**config.mk**
```make
export PLATFORM = ihp-sg13g2
export DESIGN_NAME = btb_predictor
export DESIGN_NICKNAME = d
export VERILOG_FILES = /design/src/rtl/btb_pkg.sv /design/src/rtl/btb_ctr2.sv /design/src/rtl/btb_predictor.sv
export SDC_FILE = /design/constraint.sdc
export NUM_CORES = 2
export LEC_CHECK = 0
export BUFFER_PORTS_ARGS = -buffer_cell sg13g2_buf_1
export CAP_MARGIN = 40
export CORE_MARGIN = 17
export CORE_UTILIZATION = 40
export CTS_CLUSTER_DIAMETER = 50
export DETAILED_ROUTE_END_ITERATION = 8
export GPL_TIMING_DRIVEN = 0
export PLACE_DENSITY = 0.54
export SYNTH_ARGS = -nofsm -noshare
export SYNTH_HDL_FRONTEND = slang
export SYNTH_HIERARCHICAL = 1
export SYNTH_SLANG_ARGS = --single-unit
```
**constraint.sdc**
```tcl
create_clock -name clk -period 2.6 [get_ports clk]
set_input_delay 0.13 -clock clk [delete_from_list [all_inputs] [get_ports clk]]
set_output_delay 0.13 -clock clk [all_outputs]
set_load 0.03 [all_outputs]
```
**src/rtl/btb_pkg.sv**
```systemverilog
// Shared types and counter encodings for the branch target buffer.
package btb_pkg;

   localparam logic [1:0] CTR_SNT = 2'b00;
   localparam logic [1:0] CTR_WNT = 2'b01;
   localparam logic [1:0] CTR_WT  = 2'b10;
   localparam logic [1:0] CTR_ST  = 2'b11;

   localparam logic [1:0] CTR_RESET = CTR_WNT;
   localparam logic [1:0] CTR_ALLOC = CTR_WT;

   // Tags are stored zero-extended to the widest possible tag (ENTRIES >= 2).
   localparam int unsigned MAX_TAG_W = 30;

   typedef struct packed {
      logic                 valid;
      logic [MAX_TAG_W-1:0] tag;
      logic [31:0]          target;
      logic [1:0]           ctr;
   } btb_entry_t;

endpackage

```
**src/rtl/btb_ctr2.sv**
```systemverilog
// Next-state function of a 2-bit saturating taken/not-taken counter.
module btb_ctr2
   import btb_pkg::*;
(
   input  logic [1:0] ctr,
   input  logic       taken,
   output logic [1:0] ctr_next
);

   always_comb begin
      ctr_next = ctr;
      if (taken) begin
         if (ctr != CTR_ST) ctr_next = ctr + 2'd1;
      end else begin
         if (ctr != CTR_SNT) ctr_next = ctr - 2'd1;
      end
   end

endmodule

```
**src/rtl/btb_predictor.sv**
```systemverilog
// Direct-mapped BTB with 2-bit direction counters: IF lookup, EX resolve and train.
// Optional statistics counters are enabled by defining BTB_STATS_EN.
module btb_predictor
   import btb_pkg::*;
#(
   parameter int unsigned ENTRIES = 16,
   parameter int unsigned IDX_W   = $clog2(ENTRIES),
   parameter int unsigned TAG_W   = 30 - IDX_W
) (
   input  logic        clk,
   input  logic        rst_n,
   input  logic [31:0] if_pc,
   output logic        predict_taken,
   output logic [31:0] predicted_target,
   input  logic        ex_valid,
   input  logic        ex_is_branch,
   input  logic [31:0] ex_pc,
   input  logic        ex_taken,
   input  logic [31:0] ex_target,
   input  logic        ex_pred_taken,
   input  logic [31:0] ex_pred_target,
   output logic        miss_prediction,
   output logic [31:0] correct_address
`ifdef BTB_STATS_EN
   ,
   output logic [31:0] stat_branches,
   output logic [31:0] stat_mispredicts,
   output logic [31:0] stat_btb_hits
`endif
);

   btb_entry_t table_q [ENTRIES];

   logic [IDX_W-1:0] if_idx, ex_idx;
   logic [TAG_W-1:0] if_tag, ex_tag;
   logic             if_hit, ex_hit;
   btb_entry_t       if_entry, ex_entry, upd_entry;
   logic             upd_en;
   logic [1:0]       ctr_next;
   logic [31:0]      ex_seq_pc, actual_pc;
   logic             unused_pc_bits;

   assign unused_pc_bits = ^{if_pc[1:0]};

   assign if_idx   = if_pc[IDX_W+1:2];
   assign if_tag   = if_pc[31:IDX_W+2];
   assign ex_idx   = ex_pc[IDX_W+1:2];
   assign ex_tag   = ex_pc[31:IDX_W+2];
   assign if_entry = table_q[if_idx];
   assign ex_entry = table_q[ex_idx];

   assign if_hit = if_entry.valid && (if_entry.tag == MAX_TAG_W'(if_tag));
   assign ex_hit = ex_entry.valid && (ex_entry.tag == MAX_TAG_W'(ex_tag));

   // Lookup reads the registered table, so same-cycle training is not forwarded.
   assign predict_taken    = if_hit && if_entry.ctr[1];
   assign predicted_target = predict_taken ? if_entry.target : 32'd0;

   assign ex_seq_pc = ex_pc + 32'd4;
   assign actual_pc = ex_taken ? ex_target : ex_seq_pc;

   always_comb begin
      miss_prediction = 1'b0;
      correct_address = 32'd0;
      if (ex_valid) begin
         if (ex_is_branch) begin
            miss_prediction = (ex_pred_taken != ex_taken) ||
                              (ex_taken && (ex_pred_target != ex_target));
            if (miss_prediction) correct_address = actual_pc;
         end else if (ex_pred_taken) begin
            miss_prediction = 1'b1;
            correct_address = ex_seq_pc;
         end
      end
   end

   btb_ctr2 u_ctr2 (
      .ctr      (ex_entry.ctr),
      .taken    (ex_taken),
      .ctr_next (ctr_next)
   );

   always_comb begin
      upd_en    = 1'b0;
      upd_entry = ex_entry;
      if (ex_valid) begin
         if (ex_is_branch) begin
            if (ex_hit) begin
               upd_en        = 1'b1;
               upd_entry.ctr = ctr_next;
               if (ex_taken) upd_entry.target = ex_target;
            end else if (ex_taken) begin
               upd_en           = 1'b1;
               upd_entry.valid  = 1'b1;
               upd_entry.tag    = MAX_TAG_W'(ex_tag);
               upd_entry.target = ex_target;
               upd_entry.ctr    = CTR_ALLOC;
            end
         end else if (ex_hit) begin
            // A non-branch sitting in the table is a stale alias; drop it.
            upd_en          = 1'b1;
            upd_entry.valid = 1'b0;
         end
      end
   end

   always_ff @(posedge clk or negedge rst_n) begin
      if (!rst_n) begin
         for (int i = 0; i < int'(ENTRIES); i++) begin
            table_q[i] <= '{valid: 1'b0, tag: '0, target: '0, ctr: CTR_RESET};
         end
      end else if (upd_en) begin
         table_q[ex_idx] <= upd_entry;
      end
   end

`ifdef BTB_STATS_EN
   always_ff @(posedge clk or negedge rst_n) begin
      if (!rst_n) begin
         stat_branches    <= 32'd0;
         stat_mispredicts <= 32'd0;
         stat_btb_hits    <= 32'd0;
      end else begin
         if (ex_valid && ex_is_branch && (stat_branches != '1)) begin
            stat_branches <= stat_branches + 32'd1;
         end
         if (miss_prediction && (stat_mispredicts != '1)) begin
            stat_mispredicts <= stat_mispredicts + 32'd1;
         end
         if (predict_taken && (stat_btb_hits != '1)) begin
            stat_btb_hits <= stat_btb_hits + 32'd1;
         end
      end
   end
`endif

endmodule
```
* After elaboration in Yosys (flattened, before gate mapping)
Index checks and enable logic that the tools add are counted.
** Storage, ports and cells
- Output and inout bits :: 66
- Register bits after elaboration :: 1040
** Operators by class
- Order comparisons :: 3
- Eq/ne operators :: 5
- $add $sub $neg :: 3
- Muxes and demuxes :: 34
- Bitwise operators :: 2
- Reduce and logical (&&, ||, !) cells :: 7
** Operator list (number)
- 1040-bit bitwise mux :: 1
- 65-bit binary-select mux with 4-bit select :: 2
- 65-bit two-way mux :: 7
- 65-bit demux with 4-bit select :: 1
- 32-bit two-way mux :: 7
- 64-bit two-way mux :: 1
- 30-bit by 26-bit equality test with 1-bit output :: 2
- 34-bit two-way mux :: 1
- 32-bit by 3-bit adder with 32-bit output, second input constant :: 1
- 32-bit inequality test :: 1
- 31-bit two-way mux :: 1
- 5-bit >= comparator, second input constant :: 2
- 1-bit two-way mux :: 10
- 4-bit inverter with 5-bit output :: 2
- 2-bit two-way mux :: 3
- 1-bit logical AND :: 5
- 5-bit by 1-bit less-than comparator with 1-bit output, second input constant :: 1
- 2-bit by 1-bit adder with 2-bit output, second input constant :: 1
- 2-bit inequality test, second input constant :: 1
- 2-bit nonzero test :: 1
- 2-bit by 1-bit subtractor with 2-bit output, second input constant :: 1
- 1-bit logical OR :: 1
- 1-bit inequality test :: 1

* Depth between registers and ports, before layout
- Word-level depth :: 11
- Depth in mapped cells :: 18

* Modules after synthesis
Netlist, hierarchy kept.
** Modules (own cells, without submodules)
- btb_predictor :: times used 1, area an instance 105375.4 um2, sequential area each 50948.4 um2, cells an instance 3856
- btb_ctr2 :: times used 1, area an instance 54.4 um2, sequential area each 0.0 um2, cells an instance 6

* Worst setup path before layout
Ideal clock, no wire load.
- Kind :: input port to output port
- From :: input ex_pc[2]
- To :: output correct_address[25]
- Data required time :: 2.470 ns
- Path slack :: 0.287 ns
- Data arrival time :: 2.183 ns
- Stages :: 17
- Path buffers :: 7
- Cell sequence :: buf_8 buf_8 and4_1 buf_4 and4_1 buf_2 nand4_1 buf_2 nor4_2 and4_1 and4_1 buf_2 and2_1 buf_2 nand3_1 xnor2_1 o21ai_1
** Between the ends
- Word-level cells in the longest chain between the ends :: 5
- Elaborated cells on any way between the ends :: 6
- Those cells by class :: add/sub (1); mux (5)
** Ends and longest elaborated chain
- from (decl) :: line btb_predictor.sv:17 : input logic [31:0] ex_pc,
- 32-bit by 3-bit adder with 32-bit output (*) :: line btb_predictor.sv:59 : assign ex_seq_pc = ex_pc + 32'd4;
- 32-bit two-way mux :: line btb_predictor.sv:60 : assign actual_pc = ex_taken ? ex_target : ex_seq_pc;
- 32-bit two-way mux :: line btb_predictor.sv:69 : if (miss_prediction) correct_address = actual_pc;
- 32-bit two-way mux (*) :: line btb_predictor.sv:66 : if (ex_is_branch) begin
- 32-bit two-way mux (*) :: line btb_predictor.sv:65 : if (ex_valid) begin
- to (decl) :: line btb_predictor.sv:23 : output logic [31:0] correct_address
Every way passes the cells marked *; elsewhere a longest branch is shown, timed or not.

* Final worst setup path
- From :: input if_pc[4]
- To :: output predicted_target[29]
** Between the ends
- Word-level cells in the longest chain between the ends :: 8
** Ends and longest elaborated chain
- from (decl) :: line btb_predictor.sv:12 : input logic [31:0] if_pc,
- 4-bit inverter with 5-bit output (implied by the code) (*) :: line btb_predictor.sv:49 : assign if_entry = table_q[if_idx];
- 65-bit binary-select mux with 4-bit select (*) :: line btb_predictor.sv:49
- 65-bit two-way mux (implied by the code) (*) (2 in series) :: line btb_predictor.sv:49
- 30-bit by 26-bit equality test with 1-bit output :: line btb_predictor.sv:52 : assign if_hit = if_entry.valid && (if_entry.tag == MAX_TAG_W'(if_tag));
- 1-bit logical AND :: line btb_predictor.sv:52
- 1-bit logical AND :: line btb_predictor.sv:56 : assign predict_taken = if_hit && if_entry.ctr[1];
- 32-bit two-way mux (*) :: line btb_predictor.sv:57 : assign predicted_target = predict_taken ? if_entry.target : 32'd0;
- to (decl) :: line btb_predictor.sv:14 : output logic [31:0] predicted_target,
Every way passes the cells marked *; elsewhere a longest branch is shown, timed or not. The select of a mux whose other input is x is not followed.

==> summary.md <==
| Metric | Value |
|---|---|
| Vias in the first global route | `42100` |
| Number of flip-flops in the largest register | `1040` |
| Final hold vios | `0` |
| Core Area | `262000 um^2` |
| Crit path buf inv count | `10` |
| Post-synth top cells | `1132 x mux2_1, 1040 x dfrbpq_1, 559 x mux4_1` |
| Maximum capacitance violations | `0` |
| DR WL/cell | `68.6 um` |
| Routed WL | `352000 um` |
| Via density | `8.01` |
| Post-Syn Area per Cell | `27.3 um^2` |
| Actual slew at the worst max-slew pin | `0.710 ns` |
| Cell Area, Placed | `110000 um^2` |
| Nets | `5126` |
| Total die area | `300000 um^2` |
| Share of cells above drive strength 1 | `21.0%` |
| CTS Buf Count | `226` |
| Final number of setup-violating endpoints | `1045` |
| Syn Nets | `3996` |
| Detailed Place HPWL | `271000 um` |
| Worst hold path class | `input port to flip-flop` |
| Design Area, Final | `135000 um^2` |
| Die Height | `547 um` |
| Power Dens Cells | `362 nW/um^2` |
| Vias post-DR | `41200` |
| CP Class | `input port to output port` |
| CTS tree | `built` |
| Max-fanout violation count | `1` |
| Syn Inst Count | `3862` |
| Overall global routing resource usage | `14.6%` |
| Violations in the final reports | `max-fanout violations, negative setup slack` |
| DR iter-0 viols | `3326` |
| Yosys top cell by area | `dfrbpq_1` |
| Minimum clock period | `3.64 ns` |
| Initial Util | `40.3%` |
| H-tree depth | `5` |
| Initial antenna violation count | `9` |
| Clk root buf | `buf_16` |
| First-pass GRT wire length | `459000 um` |
| FMAX | `0.275 GHz` |
| DRC | `0` |
| Worst VDD drop | `12700 uV` |
| Clock Skews | `0.0164 ns` |
| Gr ovfl total | `0` |
| Crit-path leading delay family | `buffers and inverters` |
| Synth top area share | `48.3%` |
| Layout overhead on the synthesized area | `28.1%` |
| Pre-Repair DR Iteration Count | `6` |
| Synth Cell Area | `105000 um^2` |
| Seq/Total Area, Yosys | `48.3%` |
| Status | `complete, but fails checks` |
| I/O Buffers | `165` |
| Regs by FF count | `table_q (1040)` |
| Largest fanout on the critical path | `8` |
| Final period util | `140%` |
| Critical path capture point type | `output port` |
| Row cnt | `135` |
| Synth warnings | `4` |
| Tapcells | `0` |
| RD Place Congestion | `0.493` |
| Clock Latency Late Sink | `0.45 ns` |
| #FFs+latches synth | `1040` |
| Most used DFF post-synth | `dfrbpq_1` |
| Final WS setup | `-1.04 ns` |
| Top-count cell post-synth | `mux2_1` |
| Most flops, register | `table_q` |
| Synth unique cells | `33` |
| Worst-path clk slew | `0.02 ns` |
| Worst slew margin | `71.7%` |
| # IOs | `200` |
| Critical path launch point type | `input port` |
| CP max-delay cell | `nor4_2` |
| Top post-synthesis cells by area | `dfrbpq_1 48%, mux4_1 20%, mux2_1 19%` |
| Die W | `547 um` |
| Max Root-Sink Buffers | `4` |
| Arr. time, crit path | `3.51 ns` |
| Final Max Tran Viols | `0` |
| Leak | `9340 nW` |
| CP max stage delay | `0.59 ns` |
| Hold WS | `0.210 ns` |
| Most common cell on crit path | `buf_2` |
| Clk sinks | `1040` |
| Largest net degree at the start of global routing | `17` |
| Worst Path Required | `2.47 ns` |
| CP Cell Sequence | `buf_2 -> buf_2 -> buf_4 -> buf_2 -> buf_2 -> o21ai_1 -> mux4_1 -> nand4_1 -> and2_1 -> nor4_2 -> nand4_1 -> buf_8 -> buf_1 -> buf_8 -> buf_16 -> nor2b_1 -> buf_2` |
| RSZ-0062 raised after global routing | `yes` |
| Post-DRT Antenna Nets | `0` |
| Post-CTS Hold Buffers | `0` |
-- metal layers --
layer / vias to the layer above / track usage, % / routed length, um / share of wire, %
Metal2: 20700 / 31.4 / 159000 / 45
Metal4: 141 / 1.06 / 18800 / 5.3
Metal1: 18600 / - / - / -
Metal5: - / 0.211 / 1820 / 0.52
Metal3: 1693 / 26.1 / 173000 / 49
-- cell type report --
cell class                      instances  area, um^2
Antenna cell                            2        10.9
Clock buffer                          282       12100
Timing Repair Buffer                  914       14900
Clock inverter                         87         648
Inverter                               29         172
Sequential cell                      1040       51000
Multi-Input combinational cell       2335       48800
Buffer                                446        7400
Fill cell                           13100      127000
-- cells by family after synthesis --
logic type / count (synthesis) / synth area share, %
AO/OA/AOI/OAI: 135 / 1.29
XOR/XNOR: 110 / 1.51
buffers and inverters: 487 / 5.64
flip-flops: 1040 / 48.3
multiplexers: 1691 / 39.7
AND/OR/NAND/NOR: 399 / 3.54
-- per-stage QoR --
step	std cells	setup TNS, ns	power (mW)	setup slack (ns)	utilization [%]
2_1_floorplan	3862	0	25.5	0.287	-
3_3_place_gp	4027	-	28.6	-23.85	40.7
3_5_place_dp	4548	-3257.79	27.1	-3.68	42.2
4_1_cts	5018	-92.47	48.5	-0.940	50.1
5_1_grt	5134	-288.11	49.6	-1.07	51.6
6_report	5135	-266.16	48.8	-1.04	51.6
-- cell usage in the layout (no fill, tap or decap), drive strengths merged, types with 21 or more instances in the layout --
cell	n
a21oi	35
a22oi	36
and2	25
buf	1642
dfrbpq	1040
inv	116
mux2	1132
mux4	559
nand2	54
nand3	25
nor2	63
nor2b	122
nor3	21
nor4	38
o21ai	48
xnor2	69
xor2	41
-- where the power goes --
group          internal [mW]  total [mW]  switching, mW
Combinational           2.19        4.22           2.03
Clock                   15.1        21.6           6.50
Sequential              22.7        23.0          0.386
-- worst min-delay path, stage by stage --
cell and delay [ns]:
buf_2 0.09, nand2_1 0.04, o21ai_1 0.07, buf_1 0.15, mux2_1 0.14
-- final timing paths --
check                                    startpoint                       end  slack [ns]  depth (start not counted)
setup / recovery                           if_pc[4]      predicted_target[29]       -1.04                         17
hold / removal                            ex_pc[19]  table_q[177]$_DFFE_PN0P_        0.21                          5
setup reg to reg           table_q[623]$_DFFE_PN0P_  table_q[491]$_DFFE_PN0P_       -0.32                         20
hold reg to reg            table_q[450]$_DFFE_PN0P_  table_q[450]$_DFFE_PN0P_        0.27                          1
max in group asynchronous                     rst_n  table_q[950]$_DFFE_PN0P_        0.93                          6
min in group asynchronous                     rst_n  table_q[496]$_DFFE_PN0P_        0.60                          3
-- repair_timing --
item,in CTS,in global routing
gates resized for setup,859,282
pin swaps,36,43
endpoints found under the hold margin,0,0
setup buffers,103,135
setup endpoints to repair,1091,1050
No activity file was read; power rests on OpenSTA's default activity.
